This run uses the ASAP7 PDK with modified .lib files. The gates' delay, capacitance and power values were changed, so the results differ from those of the original ASAP7. The other PDK files (.lef, .gds, wire RC) are unchanged.

==> config.mk <==
export PLATFORM = asap7
export DESIGN_NAME = seq_divider_flat
export DESIGN_NICKNAME = d
export VERILOG_FILES = /design/src/rtl/seq_divider_if.sv /design/src/rtl/seq_divider.sv /design/src/flat_wrapper.sv
export SDC_FILE = /design/constraint.sdc
export NUM_CORES = 1
export LEC_CHECK = 0
export ABC_AREA = 1
export BC_NLDM_LIB_FILES = /design/modified/asap7sc7p5t_AO_RVT_FF_nldm_211120.lib /design/modified/asap7sc7p5t_INVBUF_RVT_FF_nldm_220122.lib /design/modified/asap7sc7p5t_OA_RVT_FF_nldm_211120.lib /design/modified/asap7sc7p5t_SIMPLE_RVT_FF_nldm_211120.lib /design/modified/asap7sc7p5t_SEQ_RVT_FF_nldm_220123.lib
export BUFFER_PORTS_ARGS = -buffer_cell BUFx2_ASAP7_75t_R
export CORE_ASPECT_RATIO = 2
export CORE_MARGIN = 0.75
export CORE_UTILIZATION = 43
export CORNER = BC
export CTS_CLUSTER_SIZE = 10
export DETAILED_ROUTE_END_ITERATION = 7
export PLACE_DENSITY = 0.76
export SLEW_MARGIN = 40
export SYNTH_ARGS = -nofsm -noshare
export SYNTH_HDL_FRONTEND = slang
export SYNTH_SLANG_ARGS = --single-unit
export TNS_END_PERCENT = 30
==> constraint.sdc <==
# times in ps, capacitances in fF
create_clock -name clk -period 410 [get_ports clk]
set_input_delay 20.5 -clock clk [delete_from_list [all_inputs] [get_ports clk]]
set_output_delay 20.5 -clock clk [all_outputs]
set_load 10 [all_outputs]
==> src/rtl/seq_divider_if.sv <==
// -----------------------------------------------------------------------------
// seq_divider_if
// Handshake and operand/result bundle for the sequential divider.
//   start, dividend, divisor       : request side, driven by the master
//   busy, done                     : status, driven by the divider (slave)
//   quotient, remainder, div_by_zero : results, driven by the divider (slave)
// Clock and reset are not part of the bundle; they stay plain module ports.
// -----------------------------------------------------------------------------
interface seq_divider_if #(
  parameter int WIDTH = 4
);
  logic             start;
  logic [WIDTH-1:0] dividend;
  logic [WIDTH-1:0] divisor;
  logic             busy;
  logic             done;
  logic [WIDTH-1:0] quotient;
  logic [WIDTH-1:0] remainder;
  logic             div_by_zero;

  modport master (
    output start, dividend, divisor,
    input  busy, done, quotient, remainder, div_by_zero
  );

  modport slave (
    input  start, dividend, divisor,
    output busy, done, quotient, remainder, div_by_zero
  );
endinterface

==> src/rtl/seq_divider.sv <==
// -----------------------------------------------------------------------------
// seq_divider
// Unsigned sequential divider by repeated subtraction. On an accepted start
// (IDLE only) the operands are captured; each clock in SUB subtracts the
// divisor from the running remainder and bumps the quotient until the
// remainder drops below the divisor. A one-cycle done pulse marks valid
// results, which then hold until the next accepted start.
//
// Ports:
//   clk   : rising-edge clock
//   rst_n : asynchronous active-low reset
//   bus   : seq_divider_if.slave (start/dividend/divisor in,
//           busy/done/quotient/remainder/div_by_zero out)
//
// Optional feature (macro SEQ_DIV_FASTPATH_EN): at the accepting edge,
// dividend < divisor or divisor == 1 completes straight to DONE without SUB.
// Results are identical with or without the macro; only latency changes.
// -----------------------------------------------------------------------------
module seq_divider #(
  parameter int WIDTH = 4
) (
  input  logic         clk,
  input  logic         rst_n,
  seq_divider_if.slave bus
);

  typedef enum logic [1:0] {
    S_IDLE = 2'd0,
    S_SUB  = 2'd1,
    S_DONE = 2'd2
  } state_e;

  state_e           state_q, state_d;
  logic [WIDTH-1:0] quot_q,  quot_d;
  logic [WIDTH-1:0] rem_q,   rem_d;
  logic [WIDTH-1:0] dvsr_q,  dvsr_d;
  logic             dbz_q,   dbz_d;
  logic             busy_q,  busy_d;
  logic             done_q,  done_d;

  // Next-state and datapath update for the divider FSM.
  always_comb begin
    state_d = state_q;
    quot_d  = quot_q;
    rem_d   = rem_q;
    dvsr_d  = dvsr_q;
    dbz_d   = dbz_q;
    case (state_q)
      S_IDLE: begin
        if (bus.start) begin
          dvsr_d = bus.divisor;
          rem_d  = bus.dividend;
          quot_d = {WIDTH{1'b0}};
          dbz_d  = 1'b0;
          if (bus.divisor == {WIDTH{1'b0}}) begin
            // Divide by zero: flag it, saturate quotient, pass dividend through.
            dbz_d   = 1'b1;
            quot_d  = {WIDTH{1'b1}};
            state_d = S_DONE;
          end else begin
`ifdef SEQ_DIV_FASTPATH_EN
            if (bus.dividend < bus.divisor) begin
              state_d = S_DONE;
            end else if (bus.divisor == {{(WIDTH-1){1'b0}}, 1'b1}) begin
              quot_d  = bus.dividend;
              rem_d   = {WIDTH{1'b0}};
              state_d = S_DONE;
            end else begin
              state_d = S_SUB;
            end
`else
            state_d = S_SUB;
`endif
          end
        end else begin
          state_d = S_IDLE;
        end
      end
      S_SUB: begin
        // Subtract only while it cannot underflow; quotient never exceeds
        // the dividend so the increment cannot overflow either.
        if (rem_q >= dvsr_q) begin
          rem_d   = rem_q - dvsr_q;
          quot_d  = quot_q + {{(WIDTH-1){1'b0}}, 1'b1};
          state_d = S_SUB;
        end else begin
          state_d = S_DONE;
        end
      end
      S_DONE: begin
        state_d = S_IDLE;
      end
      default: begin
        state_d = S_IDLE;
      end
    endcase
    // Status flags are registered copies of the next state's decode, so they
    // always equal the Moore decode of state_q.
    busy_d = (state_d == S_SUB);
    done_d = (state_d == S_DONE);
  end

  // State and result registers; reset discards any operation in flight.
  always_ff @(posedge clk or negedge rst_n) begin
    if (!rst_n) begin
      state_q <= S_IDLE;
      quot_q  <= {WIDTH{1'b0}};
      rem_q   <= {WIDTH{1'b0}};
      dvsr_q  <= {WIDTH{1'b0}};
      dbz_q   <= 1'b0;
      busy_q  <= 1'b0;
      done_q  <= 1'b0;
    end else begin
      state_q <= state_d;
      quot_q  <= quot_d;
      rem_q   <= rem_d;
      dvsr_q  <= dvsr_d;
      dbz_q   <= dbz_d;
      busy_q  <= busy_d;
      done_q  <= done_d;
    end
  end

  assign bus.busy        = busy_q;
  assign bus.done        = done_q;
  assign bus.quotient    = quot_q;
  assign bus.remainder   = rem_q;
  assign bus.div_by_zero = dbz_q;

endmodule

==> src/flat_wrapper.sv <==
// flat-port wrapper written by rule: the top's interface ports become plain ports
module seq_divider_flat 
#(
  parameter int WIDTH = 4
)
  (clk, rst_n, bus_start, bus_dividend, bus_divisor, bus_busy, bus_done, bus_quotient, bus_remainder, bus_div_by_zero);
  seq_divider_if #(.WIDTH(WIDTH)) bus_i ();
  input  logic clk;
  input  logic rst_n;
  input wire logic [$bits(bus_i.start)-1:0] bus_start;
  input wire logic [$bits(bus_i.dividend)-1:0] bus_dividend;
  input wire logic [$bits(bus_i.divisor)-1:0] bus_divisor;
  output wire logic [$bits(bus_i.busy)-1:0] bus_busy;
  output wire logic [$bits(bus_i.done)-1:0] bus_done;
  output wire logic [$bits(bus_i.quotient)-1:0] bus_quotient;
  output wire logic [$bits(bus_i.remainder)-1:0] bus_remainder;
  output wire logic [$bits(bus_i.div_by_zero)-1:0] bus_div_by_zero;
  assign bus_i.start = bus_start;
  assign bus_i.dividend = bus_dividend;
  assign bus_i.divisor = bus_divisor;
  assign bus_busy = bus_i.busy;
  assign bus_done = bus_i.done;
  assign bus_quotient = bus_i.quotient;
  assign bus_remainder = bus_i.remainder;
  assign bus_div_by_zero = bus_i.div_by_zero;
  seq_divider #(.WIDTH(WIDTH)) u_core (.clk(clk), .rst_n(rst_n), .bus(bus_i));
endmodule
==> asap7_excerpts/config.mk <==
# Excerpt of asap7/config.mk
# A value set with ?= is a default, which the design's own settings replace.
export DONT_USE_CELLS          = *x1p*_ASAP7* *xp*_ASAP7*
export DONT_USE_CELLS          += SDF* ICG*
export IO_PLACER_H             ?= M4
export IO_PLACER_V             ?= M5
export MIN_ROUTING_LAYER       ?= M2
export MIN_CLK_ROUTING_LAYER   ?= M4
export MAX_ROUTING_LAYER       ?= M7
==> asap7_excerpts/tech.lef <==
# Excerpt of asap7/lef/asap7_tech_1x_201209.lef
LAYER M2
  TYPE ROUTING ;
  DIRECTION HORIZONTAL ;
  WIDTH 0.018 ;
  PITCH 0.045 0.036 ;
END M2
LAYER M3
  TYPE ROUTING ;
  DIRECTION VERTICAL ;
  PITCH 0.036 ;
  WIDTH 0.018 ;
END M3
LAYER M4
  TYPE ROUTING ;
  DIRECTION HORIZONTAL ;
  PITCH 0.048 ;
  WIDTH 0.024 ;
END M4
LAYER M5
  TYPE ROUTING ;
  DIRECTION VERTICAL ;
  PITCH 0.048 ;
  WIDTH 0.024 ;
END M5
LAYER M6
  TYPE ROUTING ;
  DIRECTION HORIZONTAL ;
  PITCH 0.064 ;
  WIDTH 0.032 ;
END M6
LAYER M7
  TYPE ROUTING ;
  DIRECTION VERTICAL ;
  PITCH 0.064 ;
  WIDTH 0.032 ;
  TYPE ROUTING ;
  DIRECTION VERTICAL ;
END M7
# Excerpt of asap7/lef/asap7sc7p5t_28_R_1x_220121a.lef
SITE asap7sc7p5t
  CLASS CORE ;
  SIZE 0.054 BY 0.270 ;
END asap7sc7p5t
==> asap7_excerpts/setRC.tcl <==
# Excerpt of asap7/setRC.tcl
# kohm/um and fF/um, for estimates until the routed wires are extracted.
set_layer_rc -layer M2 -resistance 4.62311E-02 -capacitance 1.84542E-01
set_layer_rc -layer M3 -resistance 3.63251E-02 -capacitance 1.53955E-01
set_layer_rc -layer M4 -resistance 2.03083E-02 -capacitance 1.89434E-01
set_layer_rc -layer M5 -resistance 1.93005E-02 -capacitance 1.71593E-01
set_layer_rc -layer M6 -resistance 1.18619E-02 -capacitance 1.76146E-01
set_layer_rc -layer M7 -resistance 1.25311E-02 -capacitance 1.47030E-01
set_wire_rc -signal -resistance 3.23151E-02 -capacitance 1.73323E-01
set_wire_rc -clock -resistance 5.13971E-02 -capacitance 1.44549E-01
==> asap7_excerpts/modified/cells.lib <==
/* modified .lib: these are not the original PDK's values */
/* An excerpt, not the whole library; the values are the modified ones that the flow read. Cells:
   for some kinds of gate, the type with the most total area after synthesis of the first run. Some
   cells of the worst setup path after layout of the first run are included. Some of that path's
   arcs have their delay table, with only the index points near the path's slews and loads. Where
   several tables fit an arc's edges, the slowest sets its delay; tables that set no delay on this
   path are left out. The other tables are samples, cut to their first index points. All files have
   the units and conditions of the first. Everything else is left out. */
/* /design/modified/asap7sc7p5t_AO_RVT_FF_nldm_211120.lib (modified) */
library (asap7sc7p5t_AO_RVT_FF_nldm_211120) {
  delay_model : table_lookup;
  capacitive_load_unit (1,ff);
  leakage_power_unit : "1pW";
  time_unit : "1ps";
  voltage_unit : "1V";
  nom_voltage : 0.77;
  lu_table_template (delay_template_7x7_x1) {
    variable_1 : input_net_transition;
    variable_2 : total_output_net_capacitance;
  }
  power_lut_template (power_template_7x7_x1) {
    variable_1 : input_transition_time;
    variable_2 : total_output_net_capacitance;
  }
  cell (AO21x1_ASAP7_75t_R) {
    area : 0.08748;
    leakage_power () {
      value : 116.461;
    }
    pin (Y) {
      direction : output;
      function : "(A1 * A2) + (B)";
      max_capacitance : 46.08;
      internal_power () {
        related_pin : "B";
        when : "(!A1 * !A2)";
        rise_power (power_template_7x7_x1) {
          index_1 ("5, 10");
          index_2 ("0.72, 1.44, 2.88");
          values ( \
            "0.14823, 0.155203, 0.161251", \
            "0.141113, 0.146851, 0.15311" \
          );
        }
      }
    }
    pin (A1) {
      direction : input;
      capacitance : 0.79361;
    }
    pin (A2) {
      direction : input;
      capacitance : 0.811741;
    }
    pin (B) {
      direction : input;
      capacitance : 0.812113;
    }
  }
  cell (AOI21x1_ASAP7_75t_R) {
    area : 0.11664;
    pin (Y) {
      direction : output;
      function : "(!A1 * !B) + (!A2 * !B)";
      max_capacitance : 23.04;
      timing () {
        related_pin : "A1";
        timing_sense : negative_unate;
        timing_type : combinational;
        cell_rise (delay_template_7x7_x1) {
          index_1 ("20, 40");
          index_2 ("5.76, 11.52, 23.04");
          values ( \
            "27.4277, 44.5439, 78.3967", \
            "32.5836, 49.8596, 83.7889" \
          );
        }
      }
    }
    pin (A1) {
      direction : input;
      capacitance : 1.58693;
    }
    pin (A2) {
      direction : input;
      capacitance : 1.39491;
    }
    pin (B) {
      direction : input;
      capacitance : 1.58927;
    }
  }
}
/* /design/modified/asap7sc7p5t_INVBUF_RVT_FF_nldm_220122.lib (modified) */
library (asap7sc7p5t_INVBUF_RVT_FF_nldm_211120) {
  lu_table_template (delay_template_7x7_x1) {
    variable_1 : input_net_transition;
    variable_2 : total_output_net_capacitance;
  }
  cell (BUFx2_ASAP7_75t_R) {
    area : 0.0729;
    leakage_power () {
      value : 205.269;
    }
    pin (Y) {
      direction : output;
      function : "A";
      max_capacitance : 92.16;
      timing () {
        related_pin : "A";
        timing_sense : positive_unate;
        timing_type : combinational;
        cell_rise (delay_template_7x7_x1) {
          index_1 ("5, 10, 20");
          index_2 ("1.44, 2.88");
          values ( \
            "19.8911, 23.476", \
            "22.2812, 25.8569", \
            "26.5169, 30.0703" \
          );
        }
      }
    }
    pin (A) {
      direction : input;
      capacitance : 0.790548;
    }
  }
  cell (INVx1_ASAP7_75t_R) {
    area : 0.04374;
    leakage_power () {
      value : 40.7702;
    }
    pin (Y) {
      direction : output;
      function : "!A";
      max_capacitance : 46.08;
    }
    pin (A) {
      direction : input;
      capacitance : 0.923017;
    }
  }
  cell (INVx3_ASAP7_75t_R) {
    area : 0.0729;
    pin (Y) {
      direction : output;
      function : "!A";
      max_capacitance : 92.16;
      timing () {
        related_pin : "A";
        timing_sense : negative_unate;
        timing_type : combinational;
        cell_fall (delay_template_7x7_x1) {
          index_1 ("40, 80");
          index_2 ("2.88, 5.76");
          values ( \
            "18.9892, 27.1989", \
            "23.7463, 34.7393" \
          );
        }
      }
    }
    pin (A) {
      direction : input;
      capacitance : 2.64526;
    }
  }
}
/* /design/modified/asap7sc7p5t_OA_RVT_FF_nldm_211120.lib (modified) */
library (asap7sc7p5t_OA_RVT_FF_nldm_211120) {
  lu_table_template (delay_template_7x7_x1) {
    variable_1 : input_net_transition;
    variable_2 : total_output_net_capacitance;
  }
  cell (OAI22x1_ASAP7_75t_R) {
    area : 0.1458;
    leakage_power () {
      value : 276.179;
    }
    pin (Y) {
      direction : output;
      function : "(!A1 * !A2) + (!B1 * !B2)";
      max_capacitance : 46.08;
      timing () {
        related_pin : "A1";
        timing_sense : negative_unate;
        timing_type : combinational;
        cell_rise (delay_template_7x7_x1) {
          index_1 ("5, 10, 20");
          index_2 ("0.72, 1.44");
          values ( \
            "13.4206, 17.0066", \
            "15.4025, 18.978", \
            "18.3034, 22.53" \
          );
        }
      }
    }
    pin (A1) {
      direction : input;
      capacitance : 1.61681;
    }
    pin (A2) {
      direction : input;
      capacitance : 1.80251;
    }
    pin (B1) {
      direction : input;
      capacitance : 1.49093;
    }
    pin (B2) {
      direction : input;
      capacitance : 1.6865;
    }
  }
}
/* /design/modified/asap7sc7p5t_SIMPLE_RVT_FF_nldm_211120.lib (modified) */
library (asap7sc7p5t_SIMPLE_RVT_FF_nldm_250407) {
  lu_table_template (delay_template_7x7) {
    variable_1 : input_net_transition;
    variable_2 : total_output_net_capacitance;
  }
  power_lut_template (power_template_7x7) {
    variable_1 : input_transition_time;
    variable_2 : total_output_net_capacitance;
  }
  cell (AND2x2_ASAP7_75t_R) {
    area : 0.08748;
    cell_leakage_power : 102.356;
    leakage_power () {
      value : 102.356;
    }
    pin (Y) {
      direction : output;
      function : "(A * B)";
      max_capacitance : 92.16;
      timing () {
        related_pin : "A";
        timing_sense : positive_unate;
        timing_type : combinational;
        cell_rise (delay_template_7x7) {
          index_1 ("5, 10, 20");
          index_2 ("1.44, 2.88, 5.76");
          values ( \
            "25.8012, 30.2192, 37.8402", \
            "27.5234, 31.9371, 39.5481", \
            "30.5969, 35.034, 42.6675" \
          );
        }
      }
    }
    pin (A) {
      direction : input;
      capacitance : 0.695598;
    }
    pin (B) {
      direction : input;
      capacitance : 0.709724;
    }
  }
  cell (FAx1_ASAP7_75t_R) {
    area : 0.20412;
    cell_leakage_power : 327.218;
    leakage_power () {
      value : 327.218;
    }
    pin (CON) {
      direction : output;
      function : "(!A * !B) + (!A * !CI) + (!B * !CI)";
      max_capacitance : 46.08;
      timing () {
        related_pin : "A";
        timing_sense : negative_unate;
        timing_type : combinational;
        when : "(!B * CI)";
        cell_fall (delay_template_7x7) {
          index_1 ("20, 40");
          index_2 ("2.88, 5.76, 11.52");
          values ( \
            "37.0751, 55.7627, 92.974", \
            "42.999, 62.0855, 99.3798" \
          );
        }
      }
    }
    pin (SN) {
      direction : output;
      function : "(A * B * !CI) + (A * !B * CI) + (!A * B * CI) + (!A * !B * !CI)";
      max_capacitance : 46.08;
    }
    pin (A) {
      direction : input;
      capacitance : 2.39064;
    }
    pin (B) {
      direction : input;
      capacitance : 2.62312;
    }
    pin (CI) {
      direction : input;
      capacitance : 1.93201;
    }
  }
  cell (NAND2x1_ASAP7_75t_R) {
    area : 0.08748;
    cell_leakage_power : 129.25;
    leakage_power () {
      value : 129.25;
    }
    pin (Y) {
      direction : output;
      function : "(!A) + (!B)";
      max_capacitance : 46.08;
      timing () {
        related_pin : "A";
        timing_sense : negative_unate;
        timing_type : combinational;
        cell_rise (delay_template_7x7) {
          index_1 ("10, 20, 40");
          index_2 ("0.72, 1.44");
          values ( \
            "12.4001, 15.0588", \
            "16.2285, 19.392", \
            "21.7701, 25.8358" \
          );
        }
      }
      timing () {
        related_pin : "B";
        timing_sense : negative_unate;
        timing_type : combinational;
        cell_fall (delay_template_7x7) {
          index_1 ("40, 80, 160");
          index_2 ("0.72, 1.44");
          values ( \
            "11.8983, 16.2068", \
            "13.85, 19.4161", \
            "14.8947, 22.3904" \
          );
        }
      }
      internal_power () {
        related_pin : "B";
        rise_power (power_template_7x7) {
          index_1 ("5, 10, 20");
          index_2 ("0.72, 1.44");
          values ( \
            "0.256402, 0.28033", \
            "0.233854, 0.254614", \
            "0.225882, 0.238302" \
          );
        }
      }
    }
    pin (A) {
      direction : input;
      capacitance : 1.33794;
    }
    pin (B) {
      direction : input;
      capacitance : 1.33988;
    }
  }
  cell (NOR2x1_ASAP7_75t_R) {
    area : 0.08748;
    cell_leakage_power : 62.3871;
    leakage_power () {
      value : 62.3871;
    }
    pin (Y) {
      direction : output;
      function : "(!A * !B)";
      max_capacitance : 46.08;
    }
    pin (A) {
      direction : input;
      capacitance : 1.52522;
    }
    pin (B) {
      direction : input;
      capacitance : 1.54587;
    }
  }
  cell (NOR2x2_ASAP7_75t_R) {
    area : 0.1458;
    pin (Y) {
      direction : output;
      function : "(!A * !B)";
      max_capacitance : 92.16;
      timing () {
        related_pin : "B";
        timing_sense : negative_unate;
        timing_type : combinational;
        cell_rise (delay_template_7x7) {
          index_1 ("40, 80");
          index_2 ("2.88, 5.76, 11.52");
          values ( \
            "22.8702, 31.71, 45.4689", \
            "29.2573, 40.8277, 58.9401" \
          );
        }
      }
    }
    pin (A) {
      direction : input;
      capacitance : 2.95163;
    }
    pin (B) {
      direction : input;
      capacitance : 3.11721;
    }
  }
  cell (OR2x2_ASAP7_75t_R) {
    area : 0.08748;
    cell_leakage_power : 142.043;
    leakage_power () {
      value : 142.043;
    }
    pin (Y) {
      direction : output;
      function : "(A) + (B)";
      max_capacitance : 92.16;
      timing () {
        related_pin : "A";
        timing_sense : positive_unate;
        timing_type : combinational;
        cell_rise (delay_template_7x7) {
          index_1 ("5, 10");
          index_2 ("1.44, 2.88");
          values ( \
            "18.7116, 21.7971", \
            "20.7562, 23.8336" \
          );
        }
      }
    }
    pin (A) {
      direction : input;
      capacitance : 0.769319;
    }
    pin (B) {
      direction : input;
      capacitance : 0.766536;
    }
  }
  cell (TIEHIx1_ASAP7_75t_R) {
    area : 0.04374;
    cell_leakage_power : 1.02917;
    leakage_power () {
      value : 1.02917;
    }
    pin (H) {
      direction : output;
      function : "1";
    }
  }
  cell (XNOR2x2_ASAP7_75t_R) {
    area : 0.16038;
    cell_leakage_power : 200.675;
    leakage_power () {
      value : 200.675;
    }
    pin (Y) {
      direction : output;
      function : "(A * B) + (!A * !B)";
      max_capacitance : 92.16;
      timing () {
        related_pin : "A";
        timing_sense : non_unate;
        timing_type : combinational;
        cell_rise (delay_template_7x7) {
          index_1 ("5, 10, 20");
          index_2 ("1.44, 2.88");
          values ( \
            "23.6382, 26.2231", \
            "24.9554, 27.5464", \
            "27.2607, 29.8484" \
          );
        }
      }
    }
    pin (A) {
      direction : input;
      capacitance : 1.21211;
    }
    pin (B) {
      direction : input;
      capacitance : 1.13606;
    }
  }
}
/* /design/modified/asap7sc7p5t_SEQ_RVT_FF_nldm_220123.lib (modified) */
library (asap7sc7p5t_SEQ_RVT_FF_nldm_220123) {
  lu_table_template (delay_template_7x7) {
    variable_1 : input_net_transition;
    variable_2 : total_output_net_capacitance;
  }
  power_lut_template (passive_power_template_7x1) {
    variable_1 : input_transition_time;
  }
  cell (DFFASRHQNx1_ASAP7_75t_R) {
    area : 0.37908;
    leakage_power () {
      value : 379.435;
    }
    pin (QN) {
      direction : output;
      function : "IQN";
      max_capacitance : 46.08;
      timing () {
        related_pin : "CLK";
        timing_sense : non_unate;
        timing_type : rising_edge;
        cell_rise (delay_template_7x7) {
          index_1 ("10, 20, 40");
          index_2 ("2.88, 5.76");
          values ( \
            "89.4485, 107.543", \
            "94.5119, 112.612", \
            "101.858, 119.956" \
          );
        }
      }
    }
    pin (CLK) {
      direction : input;
      capacitance : 0.669192;
      internal_power () {
        when : "(!D * !RESETN * !SETN * !QN)";
        rise_power (passive_power_template_7x1) {
          index_1 ("5, 10, 20");
          values ( \
            "0.43485, 0.428558, 0.422464" \
          );
        }
      }
    }
    pin (D) {
      direction : input;
      capacitance : 0.829161;
    }
    pin (RESETN) {
      direction : input;
      capacitance : 1.06787;
    }
    pin (SETN) {
      direction : input;
      capacitance : 1.54873;
    }
    ff (IQN,IQNN) {
      clear : "!SETN";
      clocked_on : "CLK";
      next_state : "!D";
      preset : "!RESETN";
    }
  }
}
Results with the modified .lib:
# The excerpt's cells in the synthesized netlist of the first run
[synth_cells_by_type]
columns = ["lib_cell", "count", "area_um2"]
rows = [
  ["DFFASRHQNx1", 15, 5.686],
  ["NAND2x1", 19, 1.662],
  ["AO21x1", 16, 1.400],
  ["AOI21x1", 7, 0.816],
  ["XNOR2x2", 4, 0.642],
  ["NOR2x1", 7, 0.612],
  ["INVx1", 13, 0.569],
  ["FAx1", 2, 0.408],
  ["AND2x2", 4, 0.350],
  ["OR2x2", 3, 0.262],
  ["OAI22x1", 1, 0.146],
  ["BUFx2", 1, 0.073],
  ["TIEHIx1", 1, 0.044],
  ["other types (10)", 13, 1.822],
  ["all cells", 106, 14.493],
]

# Worst setup path after layout of the first run, arc by arc
# Extracted parasitics: loads include the wires, and delays are computed at the effective capacitance, not at the whole load.
[layout_launch]
kind = "register to register"
launch_clock_arrival_ps = 55.7
[layout_path_arcs]
columns = ["lib_cell", "arc", "edge_in_out", "wire_delay_in_ps", "input_slew_ps", "load_cap_fF", "cell_delay_ps"]
rows = [
  ["DFFASRHQNx1", "CLK -> QN", "rise -> rise", 0.0, 37.4, 3.78, 106.4],
  ["INVx3", "A -> Y", "rise -> fall", 0.3, 62.3, 5.41, 30.0],
  ["NOR2x2", "B -> Y", "fall -> rise", 0.4, 40.5, 2.89, 22.8],
  ["FAx1", "A -> CON", "rise -> fall", 0.5, 30.6, 4.29, 49.3],
  ["NAND3x1", "B -> Y", "fall -> rise", 0.3, 90.3, 2.35, 46.2],
  ["NAND2x1", "A -> Y", "rise -> fall", 0.2, 49.0, 4.17, 25.5],
  ["AOI21x1", "A1 -> Y", "fall -> rise", 0.3, 36.2, 11.80, 48.7],
  ["NAND2x1", "B -> Y", "rise -> fall", 2.1, 91.4, 1.39, 19.4],
  ["NAND2x1", "A -> Y", "fall -> rise", 0.1, 29.8, 1.11, 20.9],
]
[layout_path_end]
arrival_time_ps = 429.3
required_ps = 442.5
slack_ps = 13.2

Results with the modified .lib:
==> run summary, run 1 <==
Synth top area cells -> DFFASRHQNx1 (39%), NAND2x1 (11%), AO21x1 (9.7%)
Max-cap viol count -> 0
Asr flop ratio synth -> 1.00
Worst path arrival time -> 429 ps
Avg Cell Area, Syn -> 0.137 um^2
Via count -> 1084
Synthesized flop and latch total -> 15
Via/cell ratio -> 4.93
Port buffer count -> 21
CP Depth -> 8
Root buf cell -> BUFx2
M4 WL post-DR -> 22 um
Post-route clock period utilization -> 0.968
First-pass GRT wire length -> 463 um
1st-iter DRT viols -> 15
Share of layout cells above drive strength 1 -> 0.388
Area leader, netlist -> DFFASRHQNx1
Antenna Nets Post-Route -> 0
Fmax -> 2.52 GHz
CTS tree -> done
Worst Hold Class -> in -> reg
Setup tns final -> 0 ps
Total of fill cells in the finished design -> 196
Worst EP required -> 442 ps
Final net count -> 174
Startpoint Class -> flop
Crit path max-delay cell type -> DFFASRHQNx1
Routability cong. -> 0.481
M2 wire length -> 89 um
Worst slew pin tran -> 114 ps
M3 wire len -> 154 um
GRT Residual Overflow -> 0
Rows -> 30
Vias in the first global route -> 1091
Reg clk slew, reported paths -> 37 ps
Final setup violation count -> 0
Worst hold start -> bus_dividend[3]
Delay of the slowest critical-path stage -> 106 ps
Clock Sinks -> 15
Post-synth top area share -> 0.392
PwrDens -> 27900 mW/mm^2
Routed WL per cell -> 1.25 um
Post-synthesis cell area -> 14.5 um^2
CP Capture Type -> flop
Count of different cell masters after synthesis -> 23
Slew Viols, Final -> 0
Leakage -> 17.2 nW
Die Wd -> 5.61 um
Worst-Skew Late Latency -> 56 ps
YS warnings -> 1
Seq/Total Area, Yosys -> 0.392
Top_reg_cell synth -> DFFASRHQNx1
CTS buffer count -> 3
Min cycle time layout -> 397 ps
R2R Setup Slk -> 13 ps
Layout Skew -> 4.50 ps
CP max FO -> 8
Setup crit end -> u_core.bus.quotient[2]
Rel. slew slack -> 0.645
Final Hold Viols -> 0
Largest net degree at the start of global routing -> 16
R2R Path Start -> u_core.bus.remainder[0]
Clock buffer depth -> 2
Synthesized netlist cell count -> 106
Crit-path cells -> INVx3, NOR2x2, FAx1, NAND3x1, NAND2x1, AOI21x1, NAND2x1, NAND2x1
Initial core utilization -> 0.442
WP buf/inv -> 1
VDD IR-drop max -> 0.00775 V
Crit path max-delay family -> simple AND/OR/NAND/NOR gates
Die height -> 9.71 um
Status -> completed
Gr usage total -> 0.0686
DRC Markers -> 0
DRT Pass-1 Iters -> 2
Kind of critical path -> reg -> reg
IO Count -> 22
Synth top cells by count -> NAND2x1 (19), AO21x1 (16), DFFASRHQNx1 (15)
Max H-tree Level -> 1
Most frequent CP cell -> NAND2x1
Detailed Route WL -> 274 um
CP startpoint -> u_core.bus.remainder[0]
Dpl cell area -> 18.5 um^2
Reg2reg end -> u_core.bus.quotient[2]
Register area -> 5.69 um^2
Die footprint -> 54.4 um^2
Worst reg2reg path depth -> 8
CORE AREA -> 32.8 um^2
Area of the multi-input gates -> 7.81 um^2
HPWL after DPL -> 211 um
Synthesis-to-finish area growth -> 37.3%
Unrepaired setup endpoints after global routing -> false
Hold slack final -> 3.37 ps
Final Cell Area -> 19.9 um^2
Ant diodes -> 0
Count leader, synth -> NAND2x1
[worst min path at each step]
stage / to / slack (ps) / cells after the start
after CTS: u_core.bus.remainder[3] / 3 / 5
after detailed placement: u_core.dvsr_q[3] / 24 / 1
final: u_core.bus.remainder[3] / 3 / 5
after floorplan: u_core.bus.busy / -11 / 0
after global routing: u_core.bus.remainder[3] / 2 / 5
after global placement: u_core.dvsr_q[3] / 24 / 1
[repair_timing]
| item | CTS | global route |
|---|---|---|
| gates resized for setup | 0 | 1 |
| hold endpoints to repair | 21 | 0 |
| setup buffers | 0 | 1 |
| hold buffers | 13 | 0 |
| endpoints found under the setup margin | 0 | 8 |
[flip-flops by register name, indices dropped and copies added (netlist names)]
| name | cells |
|---|---|
| u_core.bus.quotient | 4 |
| u_core.bus.remainder | 4 |
| u_core.dvsr_q | 4 |
| u_core.bus.busy | 1 |
| u_core.bus.div_by_zero | 1 |
| u_core.bus.done | 1 |
[through the flow]
step                      cells   util  total power, mW  worst slack, ps
after floorplan             120      -            0.469           0.0433
after global placement      202  0.564            0.513             23.3
after detailed placement    202  0.564            0.515             16.1
after CTS                   219  0.602            0.551             5.36
after global routing        220  0.607            0.573           0.0367
final                       220  0.607            0.556             13.2
[power by group]
part           total (mW)  switching, mW  internal, mW
clock              0.0345         0.0224        0.0121
sequential          0.146         0.0340         0.112
combinational       0.375          0.234         0.141
total               0.556          0.291         0.265
[final cells by class]
| class | instances | share of cell area |
|---|---|---|
| tap | 60 | 0.0879 |
| sequential | 15 | 0.286 |
| tie | 15 | 0.0330 |
| multi-input combinational | 73 | 0.393 |
| timing repair buffer | 37 | 0.138 |
| inverter | 16 | 0.0484 |
| clock buffer | 4 | 0.0147 |
[routing by layer]
| layer | up-vias | share of wire | track usage |
|---|---|---|---|
| M7 | - | 0 | 0 |
| M6 | 0 | 0 | 0 |
| M5 | 0 | 0.026 | 0.0230 |
| M4 | 12 | 0.080 | 0.0178 |
| M3 | 60 | 0.56 | 0.150 |
| M2 | 590 | 0.32 | 0.140 |
| M1 | 422 | - | - |
[tightest hold or removal path: stages]
cell and delay, ps:
BUFx2 16, AND2x2 25, AOI21x1 8, AO21x1 13, NAND2x1 8
[placed cells by master (no fill, tap or decap), types with 2 or more instances in the layout]
master       Yosys  layout
BUFx2            1      38
XNOR2x2          4       4
AO21x1          16      16
NOR2x1           7       6
NAND2x1         19      19
XOR2x2           3       3
TIEHIx1          1      15
BUFx3            0       3
FAx1             2       2
DFFASRHQNx1     15      15
AOI21x1          7       7
AND2x2           4       4
INVx1           13      12
NAND3x1          2       2
OR2x2            3       3
[cells by family after synthesis]
logic type               share of synthesized area
buffers and inverters                       0.0694
XOR/XNOR                                    0.0775
flip-flops                                   0.392
adder cells (fa/ha/maj)                     0.0282
other                                      0.00302
AND/OR/NAND/NOR                              0.231
AO/OA/AOI/OAI                                0.198
No activity file was read; power rests on OpenSTA's default activity.
==> run 2: changes to the inputs <==
--- a/config.mk
+++ b/config.mk
@@ -8,13 +8,15 @@
 export ABC_AREA = 1
 export BC_NLDM_LIB_FILES = /design/modified/asap7sc7p5t_AO_RVT_FF_nldm_211120.lib /design/modified/asap7sc7p5t_INVBUF_RVT_FF_nldm_220122.lib /design/modified/asap7sc7p5t_OA_RVT_FF_nldm_211120.lib /design/modified/asap7sc7p5t_SIMPLE_RVT_FF_nldm_211120.lib /design/modified/asap7sc7p5t_SEQ_RVT_FF_nldm_220123.lib
 export BUFFER_PORTS_ARGS = -buffer_cell BUFx2_ASAP7_75t_R
+export CELL_PAD_IN_SITES_DETAIL_PLACEMENT = 0
+export CELL_PAD_IN_SITES_GLOBAL_PLACEMENT = 1
 export CORE_ASPECT_RATIO = 2
 export CORE_MARGIN = 0.75
-export CORE_UTILIZATION = 43
+export CORE_UTILIZATION = 35
 export CORNER = BC
 export CTS_CLUSTER_SIZE = 10
 export DETAILED_ROUTE_END_ITERATION = 7
-export PLACE_DENSITY = 0.76
+export PLACE_DENSITY = 0.77
 export SLEW_MARGIN = 40
 export SYNTH_ARGS = -nofsm -noshare
 export SYNTH_HDL_FRONTEND = slang
Results with the modified .lib:
==> run 2 against run 1 <==
  * Hold slack lost 2.7 ps
  * Routed wire length grew 8.0%
  * Clock power is essentially flat
  * Setup slack lost 5.2 ps
  * Count of clock-buffer cells in the layout is the same
  * Core utilization shrank 11 points
  * Sequential share of layout area shrank 0.27 points
  * Die area grew 18%
  * First-iteration DRC count grew 40%
  * Sequential power is essentially flat
==> run summary, run 2 (synthesis results as in run 1) <==
Clock buffer depth -> 2 (unchanged)
M2 wire length -> 96 um (was 89 um)
Reg clk slew, reported paths -> 37 ps (about the same)
Port buffer count -> 21 (unchanged)
Via/cell ratio -> 4.72 (was 4.93)
Min cycle time layout -> 402 ps (was 397 ps)
Worst hold start -> bus_dividend[1] (was bus_dividend[3])
Worst slew pin tran -> 115 ps (was 114 ps)
Reg power frac -> 0.260 (was 0.263)
Die Wd -> 6.05 um (was 5.61 um)
Leakage -> 17.4 nW (was 17.2 nW)
Die footprint -> 64.1 um^2 (was 54.4 um^2)
Vias in the first global route -> 1107 (was 1091)
Rows -> 33 (was 30)
Final Cell Area -> 20.1 um^2 (was 19.9 um^2)
Initial core utilization -> 0.359 (was 0.442)
Post-route clock period utilization -> 0.980 (was 0.968)
Synthesis-to-finish area growth -> 38.6% (was 37.3%)
PwrDens -> 28000 mW/mm^2 (was 27900 mW/mm^2)
Worst Hold Class -> in -> reg (unchanged)
Detailed Route WL -> 296 um (was 274 um)
R2R Setup Slk -> 8 ps (was 13 ps)
Hold slack final -> 0.632 ps (was 3.37 ps)
Routability cong. -> 0.489 (was 0.481)
CORE AREA -> 40.4 um^2 (was 32.8 um^2)
Final setup violation count -> 0 (unchanged)
Die height -> 10.6 um (was 9.71 um)
DRT Pass-1 Iters -> 2 (unchanged)
Reg2reg end -> u_core.bus.quotient[1] (was u_core.bus.quotient[2])
CP max FO -> 8 (unchanged)
1st-iter DRT viols -> 21 (was 15)
First-pass GRT wire length -> 500 um (was 463 um)
R2R Path Start -> u_core.bus.remainder[0] (unchanged)
Startpoint Class -> flop (unchanged)
Via count -> 1067 (was 1084)
Share of layout cells above drive strength 1 -> 0.381 (was 0.388)
Max-cap viol count -> 0 (unchanged)
Largest net degree at the start of global routing -> 16 (unchanged)
Hold worst-path end -> u_core.bus.remainder[1] (was u_core.bus.remainder[3])
Worst EP required -> 443 ps (was 442 ps)
Worst path arrival time -> 435 ps (was 429 ps)
Final Hold Viols -> 0 (unchanged)
Root buf cell -> BUFx2 (unchanged)
Worst reg2reg path depth -> 9 (was 8)
PostCTS Resize Cnt -> 0 (unchanged)
IO Count -> 22 (unchanged)
Overall power -> 562 uW (was 556 uW)
Gate power share -> 0.679 (was 0.675)
M4 WL post-DR -> 16 um (was 22 um)
DRC Markers -> 0 (unchanged)
CTS tree -> done (unchanged)
Sw frac -> 0.520 (was 0.523)
Clock Power Share -> 0.061 (was 0.062)
Final net count -> 174 (unchanged)
Routed WL per cell -> 1.31 um (was 1.25 um)
Status -> completed (unchanged)
Rel. slew slack -> 0.639 (was 0.645)
Ant diodes -> 0 (unchanged)
HPWL after DPL -> 229 um (was 211 um)
Dpl cell area -> 18.6 um^2 (was 18.5 um^2)
CTS buffer count -> 3 (unchanged)
Max H-tree Level -> 1 (unchanged)
Hold Path Depth -> 5 (unchanged)
Slew Viols, Final -> 0 (unchanged)
Worst-Skew Late Latency -> 56 ps (about the same)
VDD IR-drop max -> 0.00627 V (was 0.00775 V)
Clock Sinks -> 15 (unchanged)
GRT Residual Overflow -> 0 (unchanged)
Most frequent cells in the layout -> BUFx2 (37), NAND2x1 (19), AO21x1 (16), DFFASRHQNx1 (15), TIEHIx1 (15) (was BUFx2 (38), NAND2x1 (19), AO21x1 (16), DFFASRHQNx1 (15), TIEHIx1 (15))
Kind of critical path -> reg -> reg (unchanged)
Layout Skew -> 4.32 ps (was 4.50 ps)
Pint -> 269 uW (was 265 uW)
Net Switching -> 292 uW (was 291 uW)
M3 wire len -> 168 um (was 154 um)
CP Capture Type -> flop (unchanged)
Antenna Nets Post-Route -> 0 (unchanged)
Fmax -> 2.49 GHz (was 2.52 GHz)
Gr usage total -> 0.0627 (was 0.0686)
Most common cell after layout, fill and taps aside -> BUFx2 (unchanged)
==> run 2: cell types whose count changed in the layout (fill, tap and decap cells not counted) <==
cell	previous run	this run
BUFx6f	0	1
BUFx2	38	37
NOR2x1	6	7
NOR2x2	1	0
==> run 2: final cells by class <==
| type | count | area (um^2) |
|---|---|---|
| fillers | 234 | 20.3 |
| clock buffers | 4 | 0.292 |
| inverters | 16 | 0.962 |
| well taps | 66 | 1.92 |
| repair buffers | 37 | 2.81 |
| tie cells | 15 | 0.656 |
| multi-input cells | 73 | 7.76 |
| flip-flops and latches | 15 | 5.69 |
==> run 2: critical path, stage by stage (launching register included) <==
cell and delay (ps):
DFFASRHQNx1 107, INVx3 24, NOR2x1 27, FAx1 53, NAND3x1 51, NAND2x1 31, AOI21x1 19, BUFx6f 33
NAND2x1 14, NAND2x1 18
==> run 2: per-layer routing <==
layer,share of wire,global-route usage
M2,0.32,0.122
M3,0.57,0.141
M4,0.054,0.0152
M5,0.044,0.0246
M6,0,0
M7,0,0
==> run 2: metrics by stage <==
step	instances	worst slack, ps	TNS (ps)	utilization
2_1_floorplan	120	0.0433	0	-
3_3_place_gp	207	15.1	0	0.460
3_5_place_dp	207	12.1	0	0.460
4_1_cts	223	3.07	0	0.489
5_1_grt	226	-0.879	-3.14	0.497
6_report	226	8.06	0	0.497
==> run 2: how the worst max path moves through the flow <==
stage	startpoint	end	slack (ps)	cells past startpoint
detailed placement	u_core.bus.remainder[0]	u_core.bus.remainder[0]	12	8
floorplan	u_core.bus.remainder[0]	u_core.bus.remainder[2]	0.04	8
global route	u_core.bus.remainder[0]	u_core.bus.remainder[2]	-0.9	9
CTS	u_core.bus.remainder[0]	u_core.bus.quotient[1]	3	8
finish	u_core.bus.remainder[0]	u_core.bus.quotient[1]	8	9
global placement	u_core.bus.remainder[0]	u_core.bus.remainder[0]	15	8
==> run 2: timing repair <==
action / CTS / global route
hold buffers: 12 / 0
setup endpoints to repair: 0 / 8
setup buffers: 0 / 3
hold endpoints to repair: 20 / 0
==> run 2: power groups by stage <==
stage | clock network (mW) | logic (mW) | registers [mW]
final | 0.0345 | 0.381 | 0.146
after global routing | 0.0362 | 0.395 | 0.148
after floorplan | 0 | 0.323 | 0.146
after CTS | 0.0348 | 0.369 | 0.147
after global placement | 0 | 0.363 | 0.148
after detailed placement | 0 | 0.365 | 0.149
==> run 3: changes to the inputs <==
--- a/config.mk
+++ b/config.mk
@@ -17,7 +17,7 @@
 export CTS_CLUSTER_SIZE = 10
 export DETAILED_ROUTE_END_ITERATION = 7
 export PLACE_DENSITY = 0.77
-export SLEW_MARGIN = 40
+export SLEW_MARGIN = 20
 export SYNTH_ARGS = -nofsm -noshare
 export SYNTH_HDL_FRONTEND = slang
 export SYNTH_SLANG_ARGS = --single-unit
==> constraint.sdc (replaced) <==
# times in ps, capacitances in fF
create_clock -name clk -period 380 [get_ports clk]
set_input_delay 19 -clock clk [delete_from_list [all_inputs] [get_ports clk]]
set_output_delay 19 -clock clk [all_outputs]
set_load 10 [all_outputs]
Results with the modified .lib:
==> run 3 against run 2 <==
  * The run now ends with negative setup slack unresolved
  * Register-to-register slack worse by 14 ps
  * First-iteration DRC count fell by 71%
  * Core utilization grew 1.6 points
  * Fmax rose by 4.1%
  * Largest power group unchanged
==> run summary, run 3 (synthesis results as in run 1) <==
Rows -> 33 (unchanged)
Util after Layout -> 0.513 (was 0.497)
Worst path arrival time -> 420 ps (was 435 ps)
Initial core utilization -> 0.359 (unchanged)
Gr usage total -> 0.0643 (was 0.0627)
Unrepaired setup endpoints after global routing -> true
Overall power -> 638 uW (was 562 uW)
Status -> finished, violations left (was completed)
PostCTS Resize Cnt -> 0 (unchanged)
CP startpoint -> u_core.bus.remainder[0] (unchanged)
Reg2reg end -> u_core.bus.remainder[2] (was u_core.bus.quotient[1])
Routed WL per cell -> 1.31 um (about the same)
Port buffer count -> 21 (unchanged)
Layout Skew -> 5.21 ps (was 4.32 ps)
HPWL after DPL -> 236 um (was 229 um)
Leakage -> 18.8 nW (was 17.4 nW)
CTS buffer count -> 3 (unchanged)
DRC Markers -> 0 (unchanged)
Die Wd -> 6.05 um (unchanged)
Failing checks -> negative setup slack
Slew Viols, Final -> 0 (unchanged)
CTS tree -> done (unchanged)
PwrDens -> 30800 mW/mm^2 (was 28000 mW/mm^2)
Most common cell after layout, fill and taps aside -> BUFx2 (unchanged)
Cells after DPL -> 212 (was 207)
Routability cong. -> 0.504 (was 0.489)
Total of fill cells in the finished design -> 231 (was 234)
Worst-Skew Late Latency -> 58 ps (was 56 ps)
Max-cap viol count -> 0 (unchanged)
Min cycle time layout -> 386 ps (was 402 ps)
Worst EP required -> 414 ps (was 443 ps)
Worst slew pin tran -> 109 ps (was 115 ps)
CP Capture Type -> flop (unchanged)
GRT Residual Overflow -> 0 (unchanged)
Worst reg2reg path depth -> 7 (was 9)
Post-route clock period utilization -> 1.02 (was 0.980)
Fmax -> 2.59 GHz (was 2.49 GHz)
Final net count -> 180 (was 174)
R2R Setup Slk -> -6 ps (was 8 ps)
Final Hold Viols -> 0 (unchanged)
Via/cell ratio -> 4.79 (was 4.72)
CP max FO -> 2 (was 8)
Rel. slew slack -> 0.658 (was 0.639)
Worst Hold Class -> in -> reg (unchanged)
Largest net degree at the start of global routing -> 16 (unchanged)
First-pass GRT wire length -> 501 um (was 500 um)
Clock buffer depth -> 2 (unchanged)
Share of layout cells above drive strength 1 -> 0.410 (was 0.381)
Die footprint -> 64.1 um^2 (unchanged)
Kind of critical path -> reg -> reg (unchanged)
Most frequent cells in the layout -> BUFx2 (38), NAND2x1 (19), AO21x1 (16), DFFASRHQNx1 (15), TIEHIx1 (15) (was BUFx2 (37), NAND2x1 (19), AO21x1 (16), DFFASRHQNx1 (15), TIEHIx1 (15))
Max H-tree Level -> 1 (unchanged)
Antenna Nets Post-Route -> 0 (unchanged)
Final setup violation count -> 8 (was 0)
Pre-CTS setup slack -> 3.97 ps (was 12.1 ps)
Synthesis-to-finish area growth -> 43.2% (was 38.6%)
1st-iter DRT viols -> 6 (was 21)
Layout Cells excl Fill -> 232 (was 226)
Reg clk slew, reported paths -> 42 ps (was 37 ps)
Setup crit end -> u_core.bus.remainder[2] (was u_core.bus.quotient[1])
Die height -> 10.6 um (unchanged)
IO Count -> 22 (unchanged)
R2R Path Start -> u_core.bus.remainder[0] (unchanged)
Via count -> 1111 (was 1067)
Vias in the first global route -> 1176 (was 1107)
Final worst slack -> -5.97 ps (was 8.06 ps)
Ant diodes -> 0 (unchanged)
DRT Pass-1 Iters -> 3 (was 2)
Root buf cell -> BUFx2 (unchanged)
Detailed Route WL -> 304 um (was 296 um)
Clock Sinks -> 15 (unchanged)
CORE AREA -> 40.4 um^2 (unchanged)
VDD IR-drop max -> 0.00762 V (was 0.00627 V)
Startpoint Class -> flop (unchanged)
==> run 3: cell types whose count changed in the layout (fill, tap and decap cells not counted), sizes merged <==
| cell | before | now |
|---|---|---|
| BUF | 41 | 47 |
==> run 3: critical path: stages, from the launching register on <==
cell and delay (ps):
DFFASRHQNx1 109, INVx3 32, NOR2x2 21, FAx1 62, FAx1 75, AO21x1 28, AO21x1 21, NAND2x1 14
==> run 3: power by group <==
part           total, mW  switching, mW  internal (mW)
clock             0.0533         0.0265         0.0268
combinational      0.428          0.261          0.167
sequential         0.157         0.0357          0.121
total              0.638          0.323          0.315
==> run 3: worst min path at each step <==
stage                         from                     end  slack, ps  cells after the start
finish              bus_divisor[0]        u_core.dvsr_q[0]          5                      4
global placement             rst_n  u_core.bus.div_by_zero         22                      1
global route        bus_divisor[0]        u_core.dvsr_q[0]          3                      4
floorplan                    rst_n         u_core.bus.busy        -13                      0
detailed placement           rst_n         u_core.bus.busy         22                      1
CTS                          rst_n  u_core.bus.div_by_zero          5                      4
==> run 3: per-stage QoR <==
stage	TNS (ps)	hold slack, ps	instance area [um^2]
2_1_floorplan	-99.9	-12.6	15.2
4_1_cts	-13.6	5.39	20.7
3_5_place_dp	0	22.0	19.1
6_report	-30.1	5.00	20.7
3_3_place_gp	0	22.2	19.1
5_1_grt	-134	3.10	20.7
==> run 3: metal layers <==
metal	GRT usage	vias up	routed length, um
M2	0.109	600	87
M5	0.0253	0	12
M3	0.157	57	187
M6	0	0	0
M4	0.0152	20	16
M1	-	434	-
M7	0	-	0
==> run 3: what timing repair did <==
action                                  4_1_cts  5_1_grt
hold endpoints to repair                     22        0
endpoints found under the setup margin        4        8
setup buffers                                 1        1
hold buffers                                 14        0
pin swaps                                     5       15
==> run 3: layout make-up <==
class                   count  area, um^2  area share
clock buffers               4       0.452      0.0218
inverters                  16       0.962      0.0464
multi-input cells          73        7.81       0.377
flip-flops and latches     15        5.69       0.274
well taps                  66        1.92      0.0928
tie cells                  15       0.656      0.0316
repair buffers             43        3.25       0.157
